File: src/rtl/axi_lite_arb2_if.sv
// axi_lite_arb2_if: AXI4-Lite subset (AW, W, AR/R; no B channel) between one master and one slave
interface axi_lite_arb2_if #(parameter int AW = 32, parameter int DW = 32);
   logic [AW-1:0]   awaddr;
   logic            awvalid, awready;
   logic [DW-1:0]   wdata;
   logic [DW/8-1:0] wstrb;
   logic            wvalid, wready;
   logic [AW-1:0]   araddr;
   logic            arvalid, arready;
   logic [DW-1:0]   rdata;
   logic            rvalid, rready;
   modport master (output awaddr, awvalid, wdata, wstrb, wvalid, araddr, arvalid, rready,
                   input awready, wready, arready, rdata, rvalid);
   modport slave (input awaddr, awvalid, wdata, wstrb, wvalid, araddr, arvalid, rready,
                  output awready, wready, arready, rdata, rvalid);
endinterface

File: src/rtl/axi_lite_arb2.sv
// axi_lite_arb2: two-master to one-slave AXI4-Lite arbiter, independent write and read arbitration
module axi_lite_arb2 #(
   parameter int AW = 32,
   parameter int DW = 32,
   parameter int FIXED_PRIO = 0
) (
   input  logic             clk,
   input  logic             rst_n,
   axi_lite_arb2_if.slave   m0,
   axi_lite_arb2_if.slave   m1,
   axi_lite_arb2_if.master  s
);
   logic w_lock, w_sel, w_last, r_lock, r_sel, r_last, r_busy, r_owner;
   logic wreq0, wreq1, w_act, w_gnt, w_hs;
   logic r_act, r_gnt, ar_ok, ar_hs, r_hs;
   logic [AW-1:0]   aw_addr, ar_addr;
   logic [DW-1:0]   w_data;
   logic [DW/8-1:0] w_strb;
   assign wreq0 = m0.awvalid & m0.wvalid;
   assign wreq1 = m1.awvalid & m1.wvalid;
   assign w_act = w_lock | wreq0 | wreq1;
   assign w_gnt = w_lock ? w_sel : (wreq0 & wreq1) ? ((FIXED_PRIO != 0) ? 1'b0 : ~w_last) : wreq1;
   assign aw_addr = w_gnt ? m1.awaddr : m0.awaddr;
   assign w_data = w_gnt ? m1.wdata : m0.wdata;
   assign w_strb = w_gnt ? m1.wstrb : m0.wstrb;
   assign s.awaddr = aw_addr;
   assign s.wdata = w_data;
   assign s.wstrb = w_strb;
   assign s.awvalid = w_act & (w_gnt ? m1.awvalid : m0.awvalid);
   assign s.wvalid = w_act & (w_gnt ? m1.wvalid : m0.wvalid);
   assign m0.awready = w_act & ~w_gnt & s.awready;
   assign m1.awready = w_act & w_gnt & s.awready;
   assign m0.wready = w_act & ~w_gnt & s.wready;
   assign m1.wready = w_act & w_gnt & s.wready;
   assign w_hs = s.awvalid & s.awready & s.wvalid & s.wready;
   // A new AR may overlap the completing R so back-to-back reads need no bubble
   assign r_hs = s.rvalid & s.rready;
   assign ar_ok = ~r_busy | r_hs;
   assign r_act = r_lock | m0.arvalid | m1.arvalid;
   assign r_gnt = r_lock ? r_sel : (m0.arvalid & m1.arvalid) ? ((FIXED_PRIO != 0) ? 1'b0 : ~r_last) : m1.arvalid;
   assign ar_addr = r_gnt ? m1.araddr : m0.araddr;
   assign s.araddr = ar_addr;
   assign s.arvalid = r_act & ar_ok & (r_gnt ? m1.arvalid : m0.arvalid);
   assign m0.arready = r_act & ~r_gnt & ar_ok & s.arready;
   assign m1.arready = r_act & r_gnt & ar_ok & s.arready;
   assign ar_hs = s.arvalid & s.arready;
   assign s.rready = r_busy & (r_owner ? m1.rready : m0.rready);
   assign m0.rvalid = s.rvalid & r_busy & ~r_owner;
   assign m1.rvalid = s.rvalid & r_busy & r_owner;
   assign m0.rdata = s.rdata;
   assign m1.rdata = s.rdata;
   always_ff @(posedge clk or negedge rst_n) begin
      if (!rst_n) begin
         w_lock <= 1'b0;
         w_sel <= 1'b0;
         w_last <= 1'b1;
         r_lock <= 1'b0;
         r_sel <= 1'b0;
         r_last <= 1'b1;
         r_busy <= 1'b0;
         r_owner <= 1'b0;
      end else begin
         if (w_hs) begin
            w_lock <= 1'b0;
            w_last <= w_gnt;
         end else if (w_act) begin
            w_lock <= 1'b1;
            w_sel <= w_gnt;
         end
         if (ar_hs) begin
            r_busy <= 1'b1;
            r_owner <= r_gnt;
            r_last <= r_gnt;
            r_lock <= 1'b0;
         end else begin
            if (r_hs) r_busy <= 1'b0;
            if (r_act) begin
               r_lock <= 1'b1;
               r_sel <= r_gnt;
            end
         end
      end
   end
endmodule

File: src/flat_wrapper.sv
// flat-port wrapper written by rule: the top's interface ports become plain ports
module axi_lite_arb2_flat 
#(
   parameter int AW = 32,
   parameter int DW = 32,
   parameter int FIXED_PRIO = 0
)
  (clk, rst_n, m0_awaddr, m0_awvalid, m0_wdata, m0_wstrb, m0_wvalid, m0_araddr, m0_arvalid, m0_rready, m0_awready, m0_wready, m0_arready, m0_rdata, m0_rvalid, m1_awaddr, m1_awvalid, m1_wdata, m1_wstrb, m1_wvalid, m1_araddr, m1_arvalid, m1_rready, m1_awready, m1_wready, m1_arready, m1_rdata, m1_rvalid, s_awaddr, s_awvalid, s_wdata, s_wstrb, s_wvalid, s_araddr, s_arvalid, s_rready, s_awready, s_wready, s_arready, s_rdata, s_rvalid);
  axi_lite_arb2_if #(.AW(AW), .DW(DW)) m0_i ();
  axi_lite_arb2_if #(.AW(AW), .DW(DW)) m1_i ();
  axi_lite_arb2_if #(.AW(AW), .DW(DW)) s_i ();
  input  logic clk;
  input  logic rst_n;
  input wire logic [$bits(m0_i.awaddr)-1:0] m0_awaddr;
  input wire logic [$bits(m0_i.awvalid)-1:0] m0_awvalid;
  input wire logic [$bits(m0_i.wdata)-1:0] m0_wdata;
  input wire logic [$bits(m0_i.wstrb)-1:0] m0_wstrb;
  input wire logic [$bits(m0_i.wvalid)-1:0] m0_wvalid;
  input wire logic [$bits(m0_i.araddr)-1:0] m0_araddr;
  input wire logic [$bits(m0_i.arvalid)-1:0] m0_arvalid;
  input wire logic [$bits(m0_i.rready)-1:0] m0_rready;
  output wire logic [$bits(m0_i.awready)-1:0] m0_awready;
  output wire logic [$bits(m0_i.wready)-1:0] m0_wready;
  output wire logic [$bits(m0_i.arready)-1:0] m0_arready;
  output wire logic [$bits(m0_i.rdata)-1:0] m0_rdata;
  output wire logic [$bits(m0_i.rvalid)-1:0] m0_rvalid;
  input wire logic [$bits(m1_i.awaddr)-1:0] m1_awaddr;
  input wire logic [$bits(m1_i.awvalid)-1:0] m1_awvalid;
  input wire logic [$bits(m1_i.wdata)-1:0] m1_wdata;
  input wire logic [$bits(m1_i.wstrb)-1:0] m1_wstrb;
  input wire logic [$bits(m1_i.wvalid)-1:0] m1_wvalid;
  input wire logic [$bits(m1_i.araddr)-1:0] m1_araddr;
  input wire logic [$bits(m1_i.arvalid)-1:0] m1_arvalid;
  input wire logic [$bits(m1_i.rready)-1:0] m1_rready;
  output wire logic [$bits(m1_i.awready)-1:0] m1_awready;
  output wire logic [$bits(m1_i.wready)-1:0] m1_wready;
  output wire logic [$bits(m1_i.arready)-1:0] m1_arready;
  output wire logic [$bits(m1_i.rdata)-1:0] m1_rdata;
  output wire logic [$bits(m1_i.rvalid)-1:0] m1_rvalid;
  output wire logic [$bits(s_i.awaddr)-1:0] s_awaddr;
  output wire logic [$bits(s_i.awvalid)-1:0] s_awvalid;
  output wire logic [$bits(s_i.wdata)-1:0] s_wdata;
  output wire logic [$bits(s_i.wstrb)-1:0] s_wstrb;
  output wire logic [$bits(s_i.wvalid)-1:0] s_wvalid;
  output wire logic [$bits(s_i.araddr)-1:0] s_araddr;
  output wire logic [$bits(s_i.arvalid)-1:0] s_arvalid;
  output wire logic [$bits(s_i.rready)-1:0] s_rready;
  input wire logic [$bits(s_i.awready)-1:0] s_awready;
  input wire logic [$bits(s_i.wready)-1:0] s_wready;
  input wire logic [$bits(s_i.arready)-1:0] s_arready;
  input wire logic [$bits(s_i.rdata)-1:0] s_rdata;
  input wire logic [$bits(s_i.rvalid)-1:0] s_rvalid;
  assign m0_i.awaddr = m0_awaddr;
  assign m0_i.awvalid = m0_awvalid;
  assign m0_i.wdata = m0_wdata;
  assign m0_i.wstrb = m0_wstrb;
  assign m0_i.wvalid = m0_wvalid;
  assign m0_i.araddr = m0_araddr;
  assign m0_i.arvalid = m0_arvalid;
  assign m0_i.rready = m0_rready;
  assign m0_awready = m0_i.awready;
  assign m0_wready = m0_i.wready;
  assign m0_arready = m0_i.arready;
  assign m0_rdata = m0_i.rdata;
  assign m0_rvalid = m0_i.rvalid;
  assign m1_i.awaddr = m1_awaddr;
  assign m1_i.awvalid = m1_awvalid;
  assign m1_i.wdata = m1_wdata;
  assign m1_i.wstrb = m1_wstrb;
  assign m1_i.wvalid = m1_wvalid;
  assign m1_i.araddr = m1_araddr;
  assign m1_i.arvalid = m1_arvalid;
  assign m1_i.rready = m1_rready;
  assign m1_awready = m1_i.awready;
  assign m1_wready = m1_i.wready;
  assign m1_arready = m1_i.arready;
  assign m1_rdata = m1_i.rdata;
  assign m1_rvalid = m1_i.rvalid;
  assign s_awaddr = s_i.awaddr;
  assign s_awvalid = s_i.awvalid;
  assign s_wdata = s_i.wdata;
  assign s_wstrb = s_i.wstrb;
  assign s_wvalid = s_i.wvalid;
  assign s_araddr = s_i.araddr;
  assign s_arvalid = s_i.arvalid;
  assign s_rready = s_i.rready;
  assign s_i.awready = s_awready;
  assign s_i.wready = s_wready;
  assign s_i.arready = s_arready;
  assign s_i.rdata = s_rdata;
  assign s_i.rvalid = s_rvalid;
  axi_lite_arb2 #(.AW(AW), .DW(DW), .FIXED_PRIO(FIXED_PRIO)) u_core (.clk(clk), .rst_n(rst_n), .m0(m0_i), .m1(m1_i), .s(s_i));
endmodule
File: config.mk
export PLATFORM = ihp-sg13g2
export DESIGN_NAME = axi_lite_arb2_flat
export DESIGN_NICKNAME = d
export VERILOG_FILES = /design/src/rtl/axi_lite_arb2_if.sv /design/src/rtl/axi_lite_arb2.sv /design/src/flat_wrapper.sv
export SDC_FILE = /design/constraint.sdc
export NUM_CORES = 1
export LEC_CHECK = 0
export BUFFER_PORTS_ARGS = -buffer_cell sg13g2_buf_2
export CORE_MARGIN = 22
export CORE_UTILIZATION = 29
export DETAILED_ROUTE_END_ITERATION = 16
export PLACE_DENSITY = 0.82
export SYNTH_ARGS = -nofsm -noshare
export SYNTH_HDL_FRONTEND = slang
export SYNTH_SLANG_ARGS = --single-unit
export TNS_END_PERCENT = 10
File: constraint.sdc
create_clock -name clk -period 1.1 [get_ports clk]
set_input_delay 0.055 -clock clk [delete_from_list [all_inputs] [get_ports clk]]
set_output_delay 0.055 -clock clk [all_outputs]
set_load 0.02 [all_outputs]
==> results of run 1 <==
-- routing by layer --
layer | global-route usage | vias to the layer above
Metal1 | - | 1373
Metal2 | 0.243 | 1311
Metal3 | 0.174 | 55
Metal4 | 0.000973 | 0
Metal5 | 0 | -
-- critical path, stage by stage (launching register included) --
cell and delay [ns]:
dfrbpq_2 0.20, nand3b_1 0.11, a22oi_1 0.15, buf_8 0.13
buf_8 0.09, buf_8 0.08, mux2_1 0.18, buf_8 0.09
-- worst max-delay path by stage --
stage	to	slack, ns	depth (start not counted)	from
2_1_floorplan	s_awaddr[0]	0.19	5	u_core.w_lock$_DFFE_PN0P_
3_3_place_gp	s_awaddr[21]	0.03	6	u_core.w_lock$_DFFE_PN0P_
3_5_place_dp	s_wdata[25]	0.0006	7	u_core.w_lock$_DFFE_PN0P_
4_1_cts	s_wdata[23]	-0.13	7	u_core.w_lock$_DFFE_PN0P_
5_1_grt	s_wdata[23]	-0.22	7	u_core.w_lock$_DFFE_PN0P_
6_report	s_wdata[23]	-0.15	7	u_core.w_lock$_DFFE_PN0P_
-- power breakdown --
| group | switching (mW) | internal (mW) |
|---|---|---|
| clock | 0.0580 | 0.0994 |
| combinational | 2.05 | 2.76 |
| sequential | 0.0516 | 0.540 |
| total | 2.16 | 3.40 |
-- layout make-up --
class                      count  area (sq um)  area share
multi-input combinational    160          2390       0.360
inverter                       4          21.8     0.00328
sequential                     8           397      0.0598
clock buffer                   3          43.5     0.00655
timing repair buffer         355          3790       0.571
-- Yosys cell counts --
library cell | n | share of area
a21o_1 | 3 | 0.011
a21oi_1 | 7 | 0.018
a221oi_1 | 1 | 0.0041
a22oi_1 | 2 | 0.0061
and2_1 | 7 | 0.018
buf_1 | 64 | 0.13
buf_2 | 1 | 0.0026
buf_8 | 11 | 0.074
dfrbpq_1 | 8 | 0.11
inv_1 | 4 | 0.0062
mux2_1 | 101 | 0.52
mux2_2 | 1 | 0.0057
nand2_1 | 8 | 0.016
nand2b_1 | 2 | 0.0051
nand3_1 | 1 | 0.0026
nand3b_1 | 1 | 0.0036
nor2_1 | 5 | 0.010
nor2b_1 | 10 | 0.026
nor3_1 | 4 | 0.010
o21ai_1 | 6 | 0.015
or3_1 | 1 | 0.0036
-- what timing repair did --
item                                    4_1_cts  5_1_grt
hold buffers                                  0        0
gates resized for setup                      17       21
setup buffers                                 8        1
endpoints found under the setup margin      101      108
pin swaps                                     2        2
-- cells by family (layout without fill, tap and decap cells) --
group / after synthesis / after routing / synth area share
flip-flops: 8 / 8 / 0.111
multiplexers: 102 / 102 / 0.525
AND/OR/NAND/NOR: 39 / 39 / 0.0956
AO/OA/AOI/OAI: 19 / 19 / 0.0545
buffers and inverters: 80 / 362 / 0.214
-- metrics by stage --
stage / instances / hold WS (ns)
floorplan: 248 / 0.152
global placement: 518 / 0.110
detailed placement: 518 / 0.110
CTS: 529 / 0.0961
global route: 530 / 0.0925
finish: 530 / 0.104
-- state kept, by name, indices dropped and copies added, names as in the netlist --
| name | cells |
|---|---|
| u_core.w_lock | 1 |
| u_core.r_lock | 1 |
| u_core.r_last | 1 |
| u_core.r_busy | 1 |
| u_core.w_last | 1 |
| u_core.r_owner | 1 |
| u_core.w_sel | 1 |
| u_core.r_sel | 1 |
==> impl_metrics.yaml, run 1 <==
sta:
  drv_slew: 0
  tightestPinTransition_ns: 0.189
  tns_ns: -8.56
  min_period_ns: 1.25
  max_clock_freq_mhz: 800
  clock_skew_ns: 0.00123
  setup_violations: 102
  drv_fanout: 0
  worst_slack_ns: -0.149
  relSlewSlack: 0.924
  hold_violations: 0
  rsz0062_at_grt: "yes"
  min_period_over_period: 1.14
job:
  maxCapViolCount: 0
yosys:
  synth_seq_cells: 8
  synth_warnings: 1
  seq_area_frac_synth: 0.111
  synth_area_sq_um: 3530
  syn-num-nets: 494
  syn_avg_cell_area_sq_um: 14.2
  synthDistinctLibCells: 21
  synth_cells: 248
routing:
  avgRoutedWirePerCell_um: 37.7
  wl_mm: 20.0
  wl_metal4_um: 418
  route.metal3.wl_mm: 9.10
  first_iter_violations: 148
  avgViaCountPerCell: 5.17
  vias: 2739
  metal2Wirelength_mm: 10.5
  dr.pass1.iters: 4
  ant_nets: 0
  routed.top_layer: "Metal4"
  drc: 0
floorplanning:
  die_y_um: 154
  core_sq_um: 12000
  io-pin-count: 422
  rows: 29
  start_util: 0.293
  die_area_sq_um: 23800
  tap_cells: 0
  fp.dieW_um: 154
layout:
  syn_to_final_growth_pct: 88.3
  design_area_sq_um: 6650
  final_common_cell: "buf_2"
  fill_cells: 652
  layout-drive-gt1-share: 0.670
  final_util: 0.552
  most-common-layout-cells: "buf_2, mux2_1, buf_8, buf_1"
  antennaDiodeCount: 0
  final_nets: 778
clocking:
  cts_tree: "done"
  cts-root-buf: "buf_4"
  numCtsBuffers: 3
  clk_pin_slew_ns: 0.03
  clock_sinks: 8
  cts_buffer_depth: 2
  htreeDepth: 1
  clk_latency_ns: 0.16
global_routing:
  grt_pass1_wl_mm: 25.7
  grt_start_max_net_pins: 9
  grt_overflow: 0
  track_usage: 0.102
  grt_pass1_vias: 2835
  grt_antenna_before_repair: 0
power_and_ir_drop:
  leakage_nw: 412
  peakVddDrop_mv: 11.4
  power_density_nw_per_um2: 837
  p_total_mw: 5.57
outcome:
  violations: "setup timing"
  run_status: "finished, violations left"
hold_path:
  hold_end: "u_core.r_busy$_DFFE_PN0P_"
  worst_hold_path_type: "in -> reg"
  hp-start: "s_arready"
  holdPathStages: 2
setup_path:
  cp.required_ns: 1.04
  critPathArrivalTime_ns: 1.19
  start_kind: "register"
  worstRegToRegCells: 6
  reg2reg_from: "u_core.w_lock$_DFFE_PN0P_"
  criticalPathCategory: "reg -> out"
  cp_max_fo: 7
  r2r_end: "u_core.w_sel$_DFFE_PN0P_"
  cp-end-kind: "primary output"
  regToRegSetupSlack_ns: 0.03
placed_design:
  hpwl_mm: 18.0
  place.gp.congestion: 0.697
  preCtsSetupSlack_ns: 0.000589
  io_buffers: 325
  dpl_cell_area_sq_um: 6110
No activity file was read; power rests on OpenSTA's default activity.
==> inputs of run 2 (changes only) <==
Settings changed: REMOVE_ABC_BUFFERS set to 1.
==> run 2 against run 1 <==
The run still ends with setup timing unresolved. Non-clock buffer count is 7 higher. Clock power hardly changed. Combinational power is 15% higher. Maximum frequency is 2.2% higher. Sequential share of layout area is 0.41 points lower. Critical path depth stayed put. Global-route usage is 2.3 points higher. Sequential power is 0.7% lower. First-iteration DRC count is 24% higher. Register-to-register slack better by 0.05 ns. Worst setup slack better by 0.026 ns.
==> impl_metrics.yaml, run 2 (synthesis results as in run 1) <==
outcome:
  run_status: "finished, violations left"
  violations: "setup timing"
floorplanning:
  fp.dieW_um: 154
  core_sq_um: 12000
  start_util: 0.293
  io-pin-count: 422
  die_y_um: 154
  die_area_sq_um: 23800
  rows: 29
  tap_cells: 0
global_routing:
  grt_overflow: 0
  track_usage: 0.126
  grt_start_max_net_pins: 9
  grt_pass1_wl_mm: 30.2
  grt_antenna_before_repair: 0
  grt_pass1_vias: 3041
routing:
  vias: 3005
  wl_mm: 23.9
  wl_metal4_um: 676
  drc: 0
  dr.pass1.iters: 4
  route.metal3.wl_mm: 8.56
  first_iter_violations: 183
  avgViaCountPerCell: 5.60
  avgRoutedWirePerCell_um: 44.6
  metal2Wirelength_mm: 13.1
  ant_nets: 0
hold_path:
  hp-start: "s_arready"
  worst_hold_path_type: "in -> reg"
layout:
  final_common_cell: "buf_2"
  layout-drive-gt1-share: 0.678
  most-common-layout-cells: "buf_2, mux2_1, buf_8, buf_16, buf_1"
  instances_no_fill: 537
  final_nets: 785
  antennaDiodeCount: 0
  fill_cells: 670
  syn_to_final_growth_pct: 101
sta:
  min_period_ns: 1.22
  drv_fanout: 0
  setup_violations: 103
  worst_slack_ns: -0.123
  tightestPinTransition_ns: 0.244
  rsz0062_at_grt: "yes"
  min_period_over_period: 1.11
  max_clock_freq_mhz: 818
  hold_violations: 0
  clock_skew_ns: 0.00288
  relSlewSlack: 0.903
  drv_slew: 0
power_and_ir_drop:
  peakVddDrop_mv: 11.7
  power_density_nw_per_um2: 883
  leakage_nw: 390
  p_total_mw: 6.27
setup_path:
  cp_max_fo: 7
  start_kind: "register"
  critPathLaunch: "u_core.w_lock$_DFFE_PN0P_"
  reg2reg_from: "u_core.w_lock$_DFFE_PN0P_"
  cp.required_ns: 1.04
  cp-end-kind: "primary output"
  critPathArrivalTime_ns: 1.17
  criticalPathCategory: "reg -> out"
clocking:
  htreeDepth: 1
  cts-hold-fix-buffers: 0
  cts_buffer_depth: 2
  clock_sinks: 8
  numCtsBuffers: 3
  cts-root-buf: "buf_4"
  clk_latency_ns: 0.16
  clk_pin_slew_ns: 0.04
  cts_tree: "done"
placed_design:
  place.gp.congestion: 0.622
  hpwl_mm: 21.7
  placedCellCount: 524
  io_buffers: 325
job:
  maxCapViolCount: 0
[run 2: cell types whose count changed in the layout (fill, tap and decap cells not counted), moves of 2 or more]
cell	delta
buf_8	+3
buf_4	+2
buf_2	-8
a21oi_2	+2
a21oi_1	-2
buf_16	+9
[run 2: through the flow]
| stage | cell area, sq um | util | TNS, ns | hold slack [ns] | setup WS (ns) |
|---|---|---|---|---|---|
| floorplan | 2800 | - | -175.78 | 0.110 | -1.94 |
| global placement | 6170 | 0.512 | -0.0338 | 0.111 | -0.0148 |
| detailed placement | 6170 | 0.512 | -0.00273 | 0.111 | -0.00229 |
| CTS | 6800 | 0.564 | -5.08 | 0.0914 | -0.0996 |
| global route | 7110 | 0.590 | -13.26 | 0.0903 | -0.195 |
| finish | 7110 | 0.590 | -6.35 | 0.0943 | -0.123 |
[run 2: critical path, cell delays in order, from the launching register on]
cell	delay [ns]
dfrbpq_2	0.19
nand3b_1	0.10
a22oi_1	0.12
buf_8	0.13
buf_16	0.09
buf_16	0.07
mux2_1	0.19
buf_8	0.10
[run 2: power by group]
part,switching (mW),internal (mW)
combinational,2.19,3.34
clock,0.0602,0.0995
sequential,0.0511,0.537
[run 2: layer usage]
metal	share of wire	track usage
Metal2	0.55	0.312
Metal3	0.36	0.172
Metal4	0.028	0.00700
Metal5	0.065	0.0256
[run 2: path summary, 6_finish.rpt]
path / endpoint / slack (ns) / cells past startpoint
worst max-delay path: s_awaddr[21] / -0.12 / 7
worst min-delay path: u_core.r_busy$_DFFE_PN0P_ / 0.09 / 2
worst max register to register: u_core.w_sel$_DFFE_PN0P_ / 0.08 / 6
worst min register to register: u_core.w_last$_DFFE_PN1P_ / 0.29 / 2
max in group asynchronous: u_core.w_last$_DFFE_PN1P_ / 0.93 / 1
min in group asynchronous: u_core.r_busy$_DFFE_PN0P_ / 0.15 / 1
[run 2: cell type report]
type | count | area (sq um) | share of cell area
timing repair buffer | 362 | 4240 | 0.596
multi-input combinational | 160 | 2410 | 0.339
sequential | 8 | 396 | 0.0557
clock buffer | 3 | 43.5 | 0.00613
inverter | 4 | 21.8 | 0.00306
[run 2: what timing repair did]
action | CTS | global route
setup buffers | 8 | 2
pin swaps | 3 | 2
endpoints found under the setup margin | 106 | 108
resized for setup | 43 | 24
==> inputs of run 3 (changes only) <==
Settings changed: ABC_AREA set to 1, PLACE_DENSITY 0.82 to 0.83.
==> run 3 against run 2 <==
The flow still finishes with violations (setup timing). Combinational power up 23%. Power grew 21%. Synthesized cell count grew 3.6%. Maximum frequency increased by 1.2%. Flip-flop and latch count unchanged. Non-clock buffer count rose by 5. Register-to-register slack got worse by 0.19 ns. Largest cell class unchanged.
==> impl_metrics.yaml, run 3 <==
setup_path:
  criticalPathCategory: "reg -> reg"
  cp_max_fo: 4
  cp-end-kind: "register"
  start_kind: "register"
  critPathArrivalTime_ns: 1.25
  worst_path_largest_cell_delay_ns: 0.18
  critPathLaunch: "u_core.w_lock$_DFFE_PN0P_"
  regToRegSetupSlack_ns: -0.11
  slowest_stage: "dfrbpq_1"
  reg2reg_from: "u_core.w_lock$_DFFE_PN0P_"
  cp.required_ns: 1.14
  cp_common_cell: "buf_1"
  worstPathCellList: "inv_2, nand2b_1, nor2_2, buf_1, buf_2, nor3_1, nor2b_1, nand3_1, buf_1, nand2_1, o21ai_1"
global_routing:
  grt_pass1_wl_mm: 28.2
  grt_start_max_net_pins: 9
  grt_overflow: 0
  grt-busiest-layer: "Metal2"
  metal4_usage: 0.000972
  grtUsagemetal3: 0.217
  track_usage: 0.116
  grt_antenna_before_repair: 0
  grt_pass1_vias: 2989
  grt_util_metal2: 0.219
clocking:
  clk_pin_slew_ns: 0.03
  clk_latency_ns: 0.16
  htreeDepth: 1
  cts_tree: "done"
  clock_sinks: 8
  cts-root-buf: "buf_4"
  numCtsBuffers: 3
  cts_buffer_depth: 2
sta:
  tightestPinTransition_ns: 0.232
  hold_violations: 0
  min_period_ns: 1.21
  drv_fanout: 0
  max_clock_freq_mhz: 827
  clock_skew_ns: 0.00127
  worst_slack_ns: -0.109
  setup_violations: 62
  rsz0062_at_grt: "yes"
  relSlewSlack: 0.907
  hold-worst-slack_ns: 0.110
  min_period_over_period: 1.10
  drv_slew: 0
yosys:
  synth_area_sq_um: 3490
  synth_warnings: 1
  synth_top_area_frac: 0.519
  ys_top_cells_by_count: "mux2_1, buf_1, inv_1, nand2_1"
  synth_cells: 257
  seq_area_frac_synth: 0.112
  yosys.area.top_type: "mux2_1"
  synth_area_leaders: "mux2_1, buf_1, dfrbpq_1"
  yosysMostFrequentCell: "mux2_1"
  synthDistinctLibCells: 20
  synth_seq_cells: 8
  syn_avg_cell_area_sq_um: 13.6
  ys.flop_type: "dfrbpq_1"
power_and_ir_drop:
  p_int_mw: 4.61
  switching_share: 0.393
  pwr-share-clk: 0.021
  p_seq_frac: 0.080
  power_density_nw_per_um2: 1090
  pwr-share-comb: 0.899
  p_switching_mw: 2.98
  leakage_nw: 379
  peakVddDrop_mv: 13.3
placed_design:
  io_buffers: 325
  placedCellCount: 529
  preCtsSetupSlack_ns: -0.0235
  place.gp.congestion: 0.752
  hpwl_mm: 19.3
layout:
  fill_cells: 556
  layout-drive-gt1-share: 0.677
  most-common-layout-cells: "buf_2, mux2_1, buf_8, buf_1, nand2_1"
  final_nets: 799
  antennaDiodeCount: 0
  instances_no_fill: 551
  regArea_sq_um: 396
  final_util: 0.603
  final_common_cell: "buf_2"
  multi_input_area_sq_um: 2350
  syn_to_final_growth_pct: 100
job:
  maxCapViolCount: 0
floorplanning:
  core_sq_um: 11600
  fp.dieW_um: 154
  die_area_sq_um: 23600
  rows: 28
  start_util: 0.302
  tap_cells: 0
  die_y_um: 154
  io-pin-count: 422
hold_path:
  worst_hold_path_type: "in -> out"
  hp-start: "s_rdata[10]"
routing:
  dr.pass1.iters: 4
  avgViaCountPerCell: 5.49
  vias: 3024
  first_iter_violations: 184
  ant_nets: 0
  avgRoutedWirePerCell_um: 41.8
  drc: 0
  wl_mm: 23.1
outcome:
  violations: "setup timing"
  run_status: "finished, violations left"
==> run 3: repair_timing <==
item	4_1_cts	5_1_grt
setup buffers	11	10
hold endpoints to repair	0	0
hold buffers	0	0
resized for setup	36	38
pin swaps	2	3
endpoints found under the setup margin	94	108
==> run 3: cell type report <==
cell class,count,area share
timing repair buffer,367,0.587
multi-input combinational,157,0.336
sequential,8,0.0566
inverter,16,0.0135
clock buffer,3,0.00623
==> run 3: worst max-delay path: cells and delay by family, from the launching register on <==
kind	cells	cell delay, ns
flip-flops	1	0.18
buffers and inverters	4	0.31
AO/OA/AOI/OAI	1	0.04
AND/OR/NAND/NOR	6	0.55
==> run 3: stage by stage <==
step | total power [mW] | cell area, sq um | TNS, ns
3_5_place_dp | 5.88 | 6050 | -0.163
3_3_place_gp | 5.77 | 6050 | 0
2_1_floorplan | 2.80 | 2800 | -142.37
5_1_grt | 7.87 | 6990 | -9.06
4_1_cts | 6.77 | 6480 | -1.95
6_report | 7.59 | 6990 | -3.57
==> run 3: layer usage <==
metal   part of all wire  wire [um]  vias to the layer above
Metal5             0.050       1160                        -
Metal4             0.024        552                       74
Metal3              0.51      11800                      130
Metal2              0.41       9540                     1421
Metal1                 -          -                     1399
==> run 3: cells by family after synthesis <==
kind of cell    synth area share
mux                        0.519
buf+inv                    0.225
simple gates               0.126
flops                      0.112
compound gates            0.0182
==> run 3: power by group through the flow <==
stage	Clock (mW)	Combinational (mW)	Sequential, mW
after global placement	0	5.17	0.608
final	0.159	6.82	0.609
after detailed placement	0	5.27	0.608
after CTS	0.167	6.00	0.605
after global routing	0.179	7.07	0.618
after floorplan	0	2.21	0.593
==> run 3: path summary, 6_finish.rpt <==
kind	to	depth (start not counted)
hold / removal	m0_rdata[10]	0
max in group asynchronous	u_core.r_sel$_DFFE_PN0P_	1
hold reg to reg	u_core.w_last$_DFFE_PN1P_	2
min in group asynchronous	u_core.r_lock$_DFFE_PN0P_	1
setup reg to reg	u_core.w_last$_DFFE_PN1P_	11
setup / recovery	u_core.w_last$_DFFE_PN1P_	11
